## src/rtl/timer_pkg.sv

```systemverilog
// Shared constants and FSM state encoding for the countdown timer.
package timer_pkg;

    localparam int DEFAULT_WIDTH      = 16;
    localparam int DEFAULT_PRESCALE_W = 8;

    typedef logic [0:0] state_t;

    localparam state_t IDLE = 1'b0;
    localparam state_t RUN  = 1'b1;

endpackage

```

## src/rtl/prescale_tick.sv

```systemverilog
// Enabled-cycle divider: tick is asserted on every (PRESCALE+1)th enabled cycle.
module prescale_tick
    import timer_pkg::*;
#(
    parameter int PRESCALE_W = DEFAULT_PRESCALE_W
) (
    input  logic                  CLK,
    input  logic                  RST,
    input  logic                  clear,
    input  logic                  enable,
    input  logic [PRESCALE_W-1:0] PRESCALE,
    output logic                  tick
);

    logic [PRESCALE_W-1:0] psc;

    // The tick is decoded from the current phase so the counter it drives
    // steps on the same edge at which the prescaler wraps.
    assign tick = enable && (psc == PRESCALE);

    // NOTE: sequential state uses non-blocking assignments so every flop
    // samples pre-edge values regardless of statement order.
    always_ff @(posedge CLK) begin
        if (RST) begin
            psc <= '0;
        end else if (clear) begin
            psc <= '0;
        end else if (tick) begin
            psc <= '0;
        end else if (enable) begin
            psc <= psc + PRESCALE_W'(1);
        end
    end

endmodule

```

## src/rtl/countdown_timer.sv

```systemverilog
// Programmable down-counting timer with prescaler, start/stop, auto-reload and sticky IRQ.
// Define COUNTDOWN_OVERRUN_EN to add the OVR output (expiry while IRQ already pending).
module countdown_timer
    import timer_pkg::*;
#(
    parameter int WIDTH      = DEFAULT_WIDTH,
    parameter int PRESCALE_W = DEFAULT_PRESCALE_W
) (
    input  logic                  CLK,
    input  logic                  RST,
    input  logic                  EN,
    input  logic                  LOAD,
    input  logic [WIDTH-1:0]      LOAD_VAL,
    input  logic [PRESCALE_W-1:0] PRESCALE,
    input  logic                  AUTO_RELOAD,
    input  logic                  START,
    input  logic                  STOP,
    input  logic                  IRQ_ACK,
    output logic [WIDTH-1:0]      COUNT,
    output logic                  BUSY,
    output logic                  TC,
    output logic                  IRQ
`ifdef COUNTDOWN_OVERRUN_EN
    ,
    output logic                  OVR
`endif
);

    state_t           state;
    logic [WIDTH-1:0] reload;
    logic             start_ok;
    logic             run_en;
    logic             psc_clear;
    logic             tick;
    logic             expire;

    // LOAD and STOP both pre-empt START, and STOP/LOAD also suppress the tick.
    assign start_ok  = START && !STOP && !LOAD && (state == IDLE) && (COUNT != '0);
    assign run_en    = (state == RUN) && EN && !LOAD && !STOP;
    assign psc_clear = LOAD || start_ok;
    assign expire    = tick && (COUNT == WIDTH'(1));
    assign BUSY      = (state == RUN);

    prescale_tick #(
        .PRESCALE_W (PRESCALE_W)
    ) u_prescale (
        .CLK      (CLK),
        .RST      (RST),
        .clear    (psc_clear),
        .enable   (run_en),
        .PRESCALE (PRESCALE),
        .tick     (tick)
    );

    always_ff @(posedge CLK) begin
        if (RST) begin
            state  <= IDLE;
            COUNT  <= '0;
            reload <= '0;
            TC     <= 1'b0;
        end else begin
            TC <= 1'b0;
            if (LOAD) begin
                reload <= LOAD_VAL;
                COUNT  <= LOAD_VAL;
                if (LOAD_VAL == '0) begin
                    state <= IDLE;
                end
            end else if (STOP) begin
                state <= IDLE;
            end else if (start_ok) begin
                state <= RUN;
            end else if (tick) begin
                if (expire) begin
                    TC <= 1'b1;
                    if (AUTO_RELOAD && (reload != '0)) begin
                        COUNT <= reload;
                    end else begin
                        COUNT <= '0;
                        state <= IDLE;
                    end
                end else begin
                    COUNT <= COUNT - WIDTH'(1);
                end
            end
        end
    end

    // Expiry takes precedence over an acknowledge arriving in the same cycle.
    always_ff @(posedge CLK) begin
        if (RST) begin
            IRQ <= 1'b0;
        end else if (expire) begin
            IRQ <= 1'b1;
        end else if (IRQ_ACK) begin
            IRQ <= 1'b0;
        end
    end

`ifdef COUNTDOWN_OVERRUN_EN
    always_ff @(posedge CLK) begin
        if (RST) begin
            OVR <= 1'b0;
        end else if (expire && IRQ) begin
            OVR <= 1'b1;
        end else if (IRQ_ACK) begin
            OVR <= 1'b0;
        end
    end
`endif

endmodule

```

## config.mk

```make
export PLATFORM = ihp-sg13g2
export DESIGN_NAME = countdown_timer
export DESIGN_NICKNAME = d
export VERILOG_FILES = /design/src/rtl/timer_pkg.sv /design/src/rtl/prescale_tick.sv /design/src/rtl/countdown_timer.sv
export SDC_FILE = /design/constraint.sdc
export NUM_CORES = 1
export LEC_CHECK = 0
export BUFFER_PORTS_ARGS = -buffer_cell sg13g2_buf_2
export CORE_UTILIZATION = 35
export DETAILED_ROUTE_END_ITERATION = 16
export SLEW_MARGIN = 20
export SYNTH_ARGS = -nofsm -noshare
export SYNTH_HDL_FRONTEND = slang
export SYNTH_SLANG_ARGS = --single-unit
```

## constraint.sdc

```tcl
create_clock -name CLK -period 1.7 [get_ports CLK]
set_clock_uncertainty 0.05 [all_clocks]
set_input_delay 0.255 -clock CLK [delete_from_list [all_inputs] [get_ports CLK]]
set_output_delay 0.255 -clock CLK [all_outputs]
set_load 0.02 [all_outputs]
```

==> impl_metrics.env, run 1 <==
export IMPL_timing_fmax_ghz=0.660
export IMPL_worstPathRequired_ns=1.74
export IMPL_tightestPinTransition_ns=0.327
export IMPL_grt_pass1_vias=2382
export IMPL_rsz0062_at_grt="false"
export IMPL_tap_cells=0
export IMPL_hold_viol=0
export IMPL_total_leakage_power_nw=444
export IMPL_place_hpwl_um=7960
export IMPL_syn_area_um2=4530
export IMPL_synthTopCellsByArea="dfrbpq_1, nand2_1, a21oi_1"
export IMPL_initial_core_util=0.365
export IMPL_ys_seq_area_frac=0.465
export IMPL_synthCells=294
export IMPL_clk_latency_ns=0.24
export IMPL_yosys_warnings=1
export IMPL_place_area_um2=5350
export IMPL_cts_root_buf="buf_4"
export IMPL_gp_congestion=0.499
export IMPL_cts_tree="done"
export IMPL_finalSetupViolCount=0
export IMPL_syn_area_per_cell_um2=15.4
export IMPL_cp_end_kind="flip-flop"
export IMPL_multi_input_area_um2=2260
export IMPL_drc=0
export IMPL_numCtsBuffers=9
export IMPL_cap_viol_max_count=0
export IMPL_antenna_found_initial=0
export IMPL_ir_worst_vdd_v=0.00301
export IMPL_final_max_slew_violation_count=0
export IMPL_clock_sinks=43
export IMPL_rows=29
export IMPL_die_h_um=149
export IMPL_cts_setup_buffers=0
export IMPL_stdcell_area_um2=5500
export IMPL_portBuffers=50
export IMPL_ys_types=30
export IMPL_min_delay_path_class="in -> reg"
export IMPL_vias_per_cell=5.80
export IMPL_path_class="reg -> reg"
export IMPL_cts_resized=0
export IMPL_track_usage=0.0630
export IMPL_hold_buffers=0
export IMPL_cts_clk_slew_worst_paths_ns=0.05
export IMPL_areaGrowthSynthToFinish_pct=21.5
export IMPL_power_total_mw=2.15
export IMPL_fin_cells=412
export IMPL_status="completed"
export IMPL_crit_arrival_ns=1.56
export IMPL_htreeDepth=3
export IMPL_utilization=0.443
export IMPL_ys_ff_latch=43
export IMPL_vias=2390
export IMPL_drt_total_wl_um=9980
export IMPL_clock_path_buffers=2
export IMPL_cp_max_fo=7
export IMPL_die_x_um=149
export IMPL_layout_drive_gt1_share=0.163
export IMPL_antenna_cells=0
export IMPL_drv_fanout=0
export IMPL_pwr_density_cell_nw_per_um2=391
export IMPL_slew_headroom=0.870
export IMPL_start_kind="flip-flop"
export IMPL_period_minus_slack_ns=1.51
export IMPL_nNetsFinal=441
export IMPL_fin_crit_sh=0.891
export IMPL_tns_ns=0
export IMPL_seq_area_um2=2110
export IMPL_dp_cells=398
export IMPL_drt_iter0_markers=134
export IMPL_grt_pass1_wl_um=15300
export IMPL_fillers=801
export IMPL_core_um2=12400
export IMPL_first_pass_iters=4
export IMPL_synth_top_area_share=0.465
export IMPL_dieArea_um2=22100
export IMPL_wl_per_cell_um=24.2
export IMPL_ant_nets=0
export IMPL_grt_max_degree=9
export IMPL_yosysTopAreaCell="dfrbpq_1"
export IMPL_overflow=0
export IMPL_io_pins=51
==> flip-flops by register name, indices dropped and copies added (netlist names) <==
name,count
COUNT,16
reload,16
u_prescale.psc,8
BUSY,1
IRQ,1
TC,1
==> cell usage after synthesis (all sizes together) <==
library cell,number
a21o,13
a21oi,30
a221oi,3
a22oi,2
and2,7
and4,3
buf,15
dfrbpq,43
inv,3
nand2,60
nand2b,3
nand3,12
nand4,9
nor2,17
nor2b,5
nor3,10
nor4,14
o21ai,19
or2,1
or3,4
or4,2
tiehi,1
xnor2,12
xor2,6
==> cell type report <==
type / count / area share
clock inverters: 5 / 0.00494
multi-input cells: 232 / 0.411
inverters: 3 / 0.00297
flip-flops and latches: 43 / 0.383
tie cells: 43 / 0.0567
repair buffers: 77 / 0.118
clock buffers: 9 / 0.0237
==> routing by layer <==
metal   GRT usage  wire length (um)  up-vias
Metal3     0.0995              4450       44
Metal4          0               256        0
Metal1          -                 -     1256
Metal2      0.159              5280     1090
Metal5          0                 0        -
==> metrics by stage <==
step           setup slack [ns]  hold WS [ns]
4_1_cts                   0.158         0.159
3_5_place_dp              0.109         0.250
3_3_place_gp              0.149         0.248
5_1_grt                  0.0179         0.151
2_1_floorplan             0.257         0.239
6_report                  0.185         0.168
==> path summary, 6_finish.rpt <==
path	from	endpoint	slack (ns)	depth (start not counted)
setup / recovery	COUNT[5]	COUNT[5]	0.19	7
hold / removal	RST	BUSY	0.17	2
setup reg to reg	COUNT[5]	COUNT[5]	0.19	7
hold reg to reg	IRQ	IRQ	0.26	2
==> cell usage in the layout, fill, tap and decap left out <==
cell type,n
or4_1,2
tiehi,43
nand2b_1,3
nor3_2,2
nand2_2,2
a221oi_1,3
nor2_1,16
nand4_1,9
a22oi_1,2
inv_1,8
buf_1,26
buf_4,9
buf_2,51
or3_1,4
a21o_1,13
nor2b_1,5
xor2_1,6
and2_1,7
nor2_2,1
nand3_1,12
xnor2_1,12
o21ai_1,19
nor4_2,2
nor4_1,12
or2_1,1
nand2_1,58
dfrbpq_1,43
a21oi_1,30
nor3_1,8
and4_1,3
==> critical path, stage by stage, from the launching register on <==
cell	delay [ns]
dfrbpq_1	0.23
nor4_2	0.23
and4_1	0.22
nand2_1	0.12
nor3_2	0.10
buf_1	0.20
nand2_2	0.08
a221oi_1	0.14
==> report_power, final <==
group / internal, mW / switching (mW)
logic: 0.104 / 0.151
registers: 1.42 / 0.0315
clock network: 0.204 / 0.245
total: 1.72 / 0.428
==> kinds of logic (layout without fill, tap and decap cells) <==
family,Yosys count,after routing,share of synthesized area
other cells,1,43,0.00160
simple gates,147,147,0.292
xor+xnor,18,18,0.0577
flops,43,43,0.465
compound gates,67,67,0.149
buf+inv,18,94,0.0344
Note: power is estimated with default switching activity, not from simulation.
==> run 2: changes to the inputs <==
--- a/config.mk
+++ b/config.mk
@@ -5,6 +5,7 @@
 export SDC_FILE = /design/constraint.sdc
 export NUM_CORES = 1
 export LEC_CHECK = 0
+export ABC_AREA = 1
 export BUFFER_PORTS_ARGS = -buffer_cell sg13g2_buf_2
 export CORE_UTILIZATION = 35
 export DETAILED_ROUTE_END_ITERATION = 16
==> impl_metrics.env, run 2 <==
export IMPL_reg_top3="COUNT: 16 flops, reload: 16 flops, u_prescale.psc: 8 flops"
export IMPL_htreeDepth=3
export IMPL_io_pins=51
export IMPL_core_um2=13400
export IMPL_synthTopCellsByCount="nand2_1, nor2_1, inv_1, dfrbpq_1, a21oi_1"
export IMPL_seq_area_um2=2110
export IMPL_synth_top_area_share=0.428
export IMPL_ys_seq_area_frac=0.428
export IMPL_place_hpwl_um=8770
export IMPL_cts_resized=0
export IMPL_cts_tree="done"
export IMPL_pwr_density_cell_nw_per_um2=378
export IMPL_overflow=0
export IMPL_dieArea_um2=23600
export IMPL_tightestPinTransition_ns=0.292
export IMPL_tns_ns=0
export IMPL_ir_worst_vdd_v=0.00691
export IMPL_clock_sinks=43
export IMPL_numCtsBuffers=9
export IMPL_utilization=0.436
export IMPL_cp_end_kind="flip-flop"
export IMPL_die_x_um=154
export IMPL_hold_buffers=0
export IMPL_metal4_usage=0
export IMPL_wl_per_cell_um=22.0
export IMPL_grt_pass1_vias=2776
export IMPL_die_h_um=154
export IMPL_hold_viol=0
export IMPL_crit_arrival_ns=1.59
export IMPL_timing_fmax_ghz=0.657
export IMPL_multi_input_area_um2=2430
export IMPL_cts_root_buf="buf_4"
export IMPL_r2r_slack_ns=0.18
export IMPL_synth_most_common_cell="nand2_1"
export IMPL_gp_congestion=0.512
export IMPL_ys_flop_type="dfrbpq_1"
export IMPL_track_usage=0.0643
export IMPL_antenna_cells=0
export IMPL_drt_total_wl_um=10700
export IMPL_ys_types=30
export IMPL_use_metal2=0.161
export IMPL_synthTopCellsByArea="dfrbpq_1, nand2_1, nor2_1"
export IMPL_tap_cells=0
export IMPL_syn_area_per_cell_um2=13.0
export IMPL_clk_latency_ns=0.23
export IMPL_rsz0062_at_grt="false"
export IMPL_final_common_cell="nand2_1"
export IMPL_synthCells=377
export IMPL_yosysTopAreaCell="dfrbpq_1"
export IMPL_total_leakage_power_nw=481
export IMPL_antenna_found_initial=0
export IMPL_syn_area_um2=4920
export IMPL_use_metal3=0.103
export IMPL_stdcell_area_um2=5840
export IMPL_clock_path_buffers=2
export IMPL_cap_viol_max_count=0
export IMPL_drc=0
export IMPL_worstPathRequired_ns=1.77
export IMPL_drv_fanout=0
export IMPL_min_delay_path_class="in -> reg"
export IMPL_areaGrowthSynthToFinish_pct=18.8
export IMPL_period_minus_slack_ns=1.52
export IMPL_ant_nets=0
export IMPL_layout_common_cells="nand2_1, buf_2, inv_1, nor2_1"
export IMPL_layout_drive_gt1_share=0.172
export IMPL_grt_max_degree=9
export IMPL_cts_clk_slew_worst_paths_ns=0.05
export IMPL_grt_pass1_wl_um=17200
export IMPL_vias=2685
export IMPL_first_pass_iters=4
export IMPL_drt_iter0_markers=104
export IMPL_final_max_slew_violation_count=0
export IMPL_path_class="reg -> reg"
export IMPL_cts_setup_buffers=0
export IMPL_status="completed"
export IMPL_finalSetupViolCount=0
export IMPL_initial_core_util=0.367
export IMPL_start_kind="flip-flop"
export IMPL_vias_per_cell=5.50
export IMPL_yosys_warnings=1
export IMPL_rows=30
export IMPL_fin_crit_sh=0.896
export IMPL_whs_ns=0.172
export IMPL_fillers=891
export IMPL_slew_headroom=0.883
export IMPL_cp_max_fo=7
export IMPL_place_area_um2=5680
export IMPL_ys_ff_latch=43
export IMPL_portBuffers=50
export IMPL_top_usage_layer="Metal2"
export IMPL_nNetsFinal=517
[run 2: layer usage]
layer | wire length (um) | part of all wire | up-vias
Metal2 | 5760 | 0.54 | 1203
Metal3 | 4780 | 0.45 | 38
Metal1 | - | - | 1444
Metal4 | 174 | 0.016 | 0
Metal5 | 0 | 0 | -
[run 2: area by class of cell]
type                            count  area share
Multi-Input combinational cell    275       0.416
Timing Repair Buffer               67       0.100
Clock inverter                      5     0.00466
Tie cell                           43      0.0534
Inverter                           46      0.0435
Clock buffer                        9      0.0224
Sequential cell                    43       0.361
[run 2: worst max-delay path, cell delays in order (launching register included)]
cell and delay, ns:
dfrbpq_1 0.24, nor4_2 0.20, nand2_1 0.14, nor2_1 0.27, buf_1 0.20, nand4_1 0.14
nand4_1 0.07, nand2_1 0.07, nand2_1 0.03
[run 2: logic make-up after synthesis]
kind of cell	after synthesis	share of synthesized area
XOR/XNOR	5	0.0148
flip-flops	43	0.428
AND/OR/NAND/NOR	221	0.387
other	1	0.00148
buffers and inverters	58	0.0767
AO/OA/AOI/OAI	49	0.0922
[run 2: final timing paths]
check,from,to,cells after the start
max,COUNT[11],COUNT[5],8
min,IRQ_ACK,IRQ,4
max reg2reg,COUNT[11],COUNT[5],8
min reg2reg,IRQ,IRQ,2
[run 2: report_power, final]
part           internal [mW]  switching, mW
sequential              1.43         0.0345
combinational          0.109          0.182
clock                  0.204          0.248
total                   1.74          0.465
[run 2: stage by stage]
| step | power (mW) | instances | setup slack, ns |
|---|---|---|---|
| 2_1_floorplan | 1.66 | 419 | 0.446 |
| 3_3_place_gp | 1.77 | 474 | 0.100 |
| 3_5_place_dp | 1.77 | 474 | 0.0375 |
| 4_1_cts | 2.22 | 488 | 0.176 |
| 5_1_grt | 2.31 | 488 | 0.0311 |
| 6_report | 2.21 | 488 | 0.177 |
==> run 3: changes to the inputs <==
--- a/config.mk
+++ b/config.mk
@@ -7,6 +7,7 @@
 export LEC_CHECK = 0
 export ABC_AREA = 1
 export BUFFER_PORTS_ARGS = -buffer_cell sg13g2_buf_2
+export CORE_ASPECT_RATIO = 1.1
 export CORE_UTILIZATION = 35
 export DETAILED_ROUTE_END_ITERATION = 16
 export SLEW_MARGIN = 20
==> impl_metrics.env, run 3 (synthesis results as in run 2) <==
export IMPL_status="completed"
export IMPL_layout_setup_ws_ns=0.191
export IMPL_rows=32
export IMPL_drt_iter0_markers=184
export IMPL_drv_fanout=0
export IMPL_die_h_um=159
export IMPL_fin_crit_sh=0.888
export IMPL_gp_congestion=0.533
export IMPL_hold_viol=0
export IMPL_nNetsFinal=520
export IMPL_tns_ns=0
export IMPL_slew_headroom=0.874
export IMPL_clk_latency_ns=0.23
export IMPL_reg_top3="COUNT: 16 flops, reload: 16 flops, u_prescale.psc: 8 flops"
export IMPL_io_pins=51
export IMPL_tightestPinTransition_ns=0.315
export IMPL_clock_path_buffers=2
export IMPL_drc=0
export IMPL_antenna_cells=0
export IMPL_dieArea_um2=23600
export IMPL_period_minus_slack_ns=1.51
export IMPL_layout_drive_gt1_share=0.167
export IMPL_grt_pass1_wl_um=17400
export IMPL_cts_tree="done"
export IMPL_timing_fmax_ghz=0.663
export IMPL_areaGrowthSynthToFinish_pct=19.2
export IMPL_ir_worst_vdd_v=0.00885
export IMPL_layout_common_cells="nand2_1, buf_2, inv_1, nor2_1"
export IMPL_overflow=0
export IMPL_core_um2=13600
export IMPL_place_ws_ns=0.0624
export IMPL_start_kind="flip-flop"
export IMPL_total_leakage_power_nw=491
export IMPL_ant_nets=0
export IMPL_cp_end_kind="flip-flop"
export IMPL_vias_per_cell=5.51
export IMPL_vias=2707
export IMPL_pwr_density_cell_nw_per_um2=376
export IMPL_wl_per_cell_um=22.3
export IMPL_grt_pass1_vias=2756
export IMPL_cp_max_fo=8
export IMPL_min_delay_path_class="in -> reg"
export IMPL_numCtsBuffers=9
export IMPL_path_class="reg -> reg"
export IMPL_crit_arrival_ns=1.55
export IMPL_cts_setup_buffers=0
export IMPL_grt_max_degree=9
export IMPL_tap_cells=0
export IMPL_cap_viol_max_count=0
export IMPL_finalSetupViolCount=0
export IMPL_place_hpwl_um=8990
export IMPL_die_x_um=148
export IMPL_final_common_cell="nand2_1"
export IMPL_track_usage=0.0654
export IMPL_rsz0062_at_grt="false"
export IMPL_worstPathRequired_ns=1.74
export IMPL_clock_sinks=43
export IMPL_hold_buffers=0
export IMPL_initial_core_util=0.362
export IMPL_antenna_found_initial=0
export IMPL_htreeDepth=3
export IMPL_cts_clk_slew_worst_paths_ns=0.05
export IMPL_final_max_slew_violation_count=0
export IMPL_drt_total_wl_um=10900
export IMPL_cts_root_buf="buf_4"
export IMPL_portBuffers=50
export IMPL_first_pass_iters=4
## run 3: cell types whose count changed in the layout (fill, tap and decap cells not counted), sizes merged
cell / change
buf: +3
## run 3: per-layer routing
metal | wire (um) | GRT usage | up-vias
Metal5 | 0 | 0 | -
Metal4 | 275 | 0 | 0
Metal3 | 5010 | 0.107 | 54
Metal2 | 5650 | 0.160 | 1203
Metal1 | - | - | 1450
## run 3: power by group
| group | total, mW | internal, mW | switching, mW |
|---|---|---|---|
| clock network | 0.445 | 0.204 | 0.241 |
| registers | 1.46 | 1.43 | 0.0352 |
| logic | 0.297 | 0.110 | 0.187 |
| total | 2.20 | 1.74 | 0.463 |
## run 3: final timing paths
path / from / end / slack, ns / depth (start not counted)
worst max register to register: COUNT[1] / u_prescale.psc[4] / 0.19 / 9
worst max-delay path: COUNT[1] / u_prescale.psc[4] / 0.19 / 9
worst min register to register: IRQ / IRQ / 0.27 / 2
worst min-delay path: IRQ_ACK / IRQ / 0.18 / 4
## run 3: what timing repair did
item / in CTS / in global routing
setup endpoints to repair: 0 / 1
endpoints found under the hold margin: 0 / 0
gates resized for setup: 0 / 1
## run 3: worst max-delay path: stages, from the launching register on
cell and delay (ns):
dfrbpq_1 0.23, nor2_2 0.08, nand2_2 0.09, nor2_2 0.09
nand2_2 0.12, nor2_1 0.15, nand2b_1 0.16, nand3_1 0.11
nand2_2 0.18, nor3_1 0.12
## run 3: final cells by class
class,instances,area (um^2)
Multi-Input combinational cell,275,2430
Fill cell,910,7720
Inverter,46,254
Sequential cell,43,2110
Tie cell,43,312
Timing Repair Buffer,70,601
Clock buffer,9,131
Clock inverter,5,27.2
## run 3: metrics by stage
stage                     total power, mW  instance area (um^2)  utilization  cells  hold slack [ns]
after CTS                            2.23                  5860        0.431    491            0.163
after floorplan                      1.66                  5220            -    419            0.228
after global routing                 2.31                  5860        0.431    491            0.168
after detailed placement             1.77                  5700        0.420    477            0.246
final                                2.20                  5860        0.431    491            0.175
after global placement               1.77                  5700        0.420    477            0.246
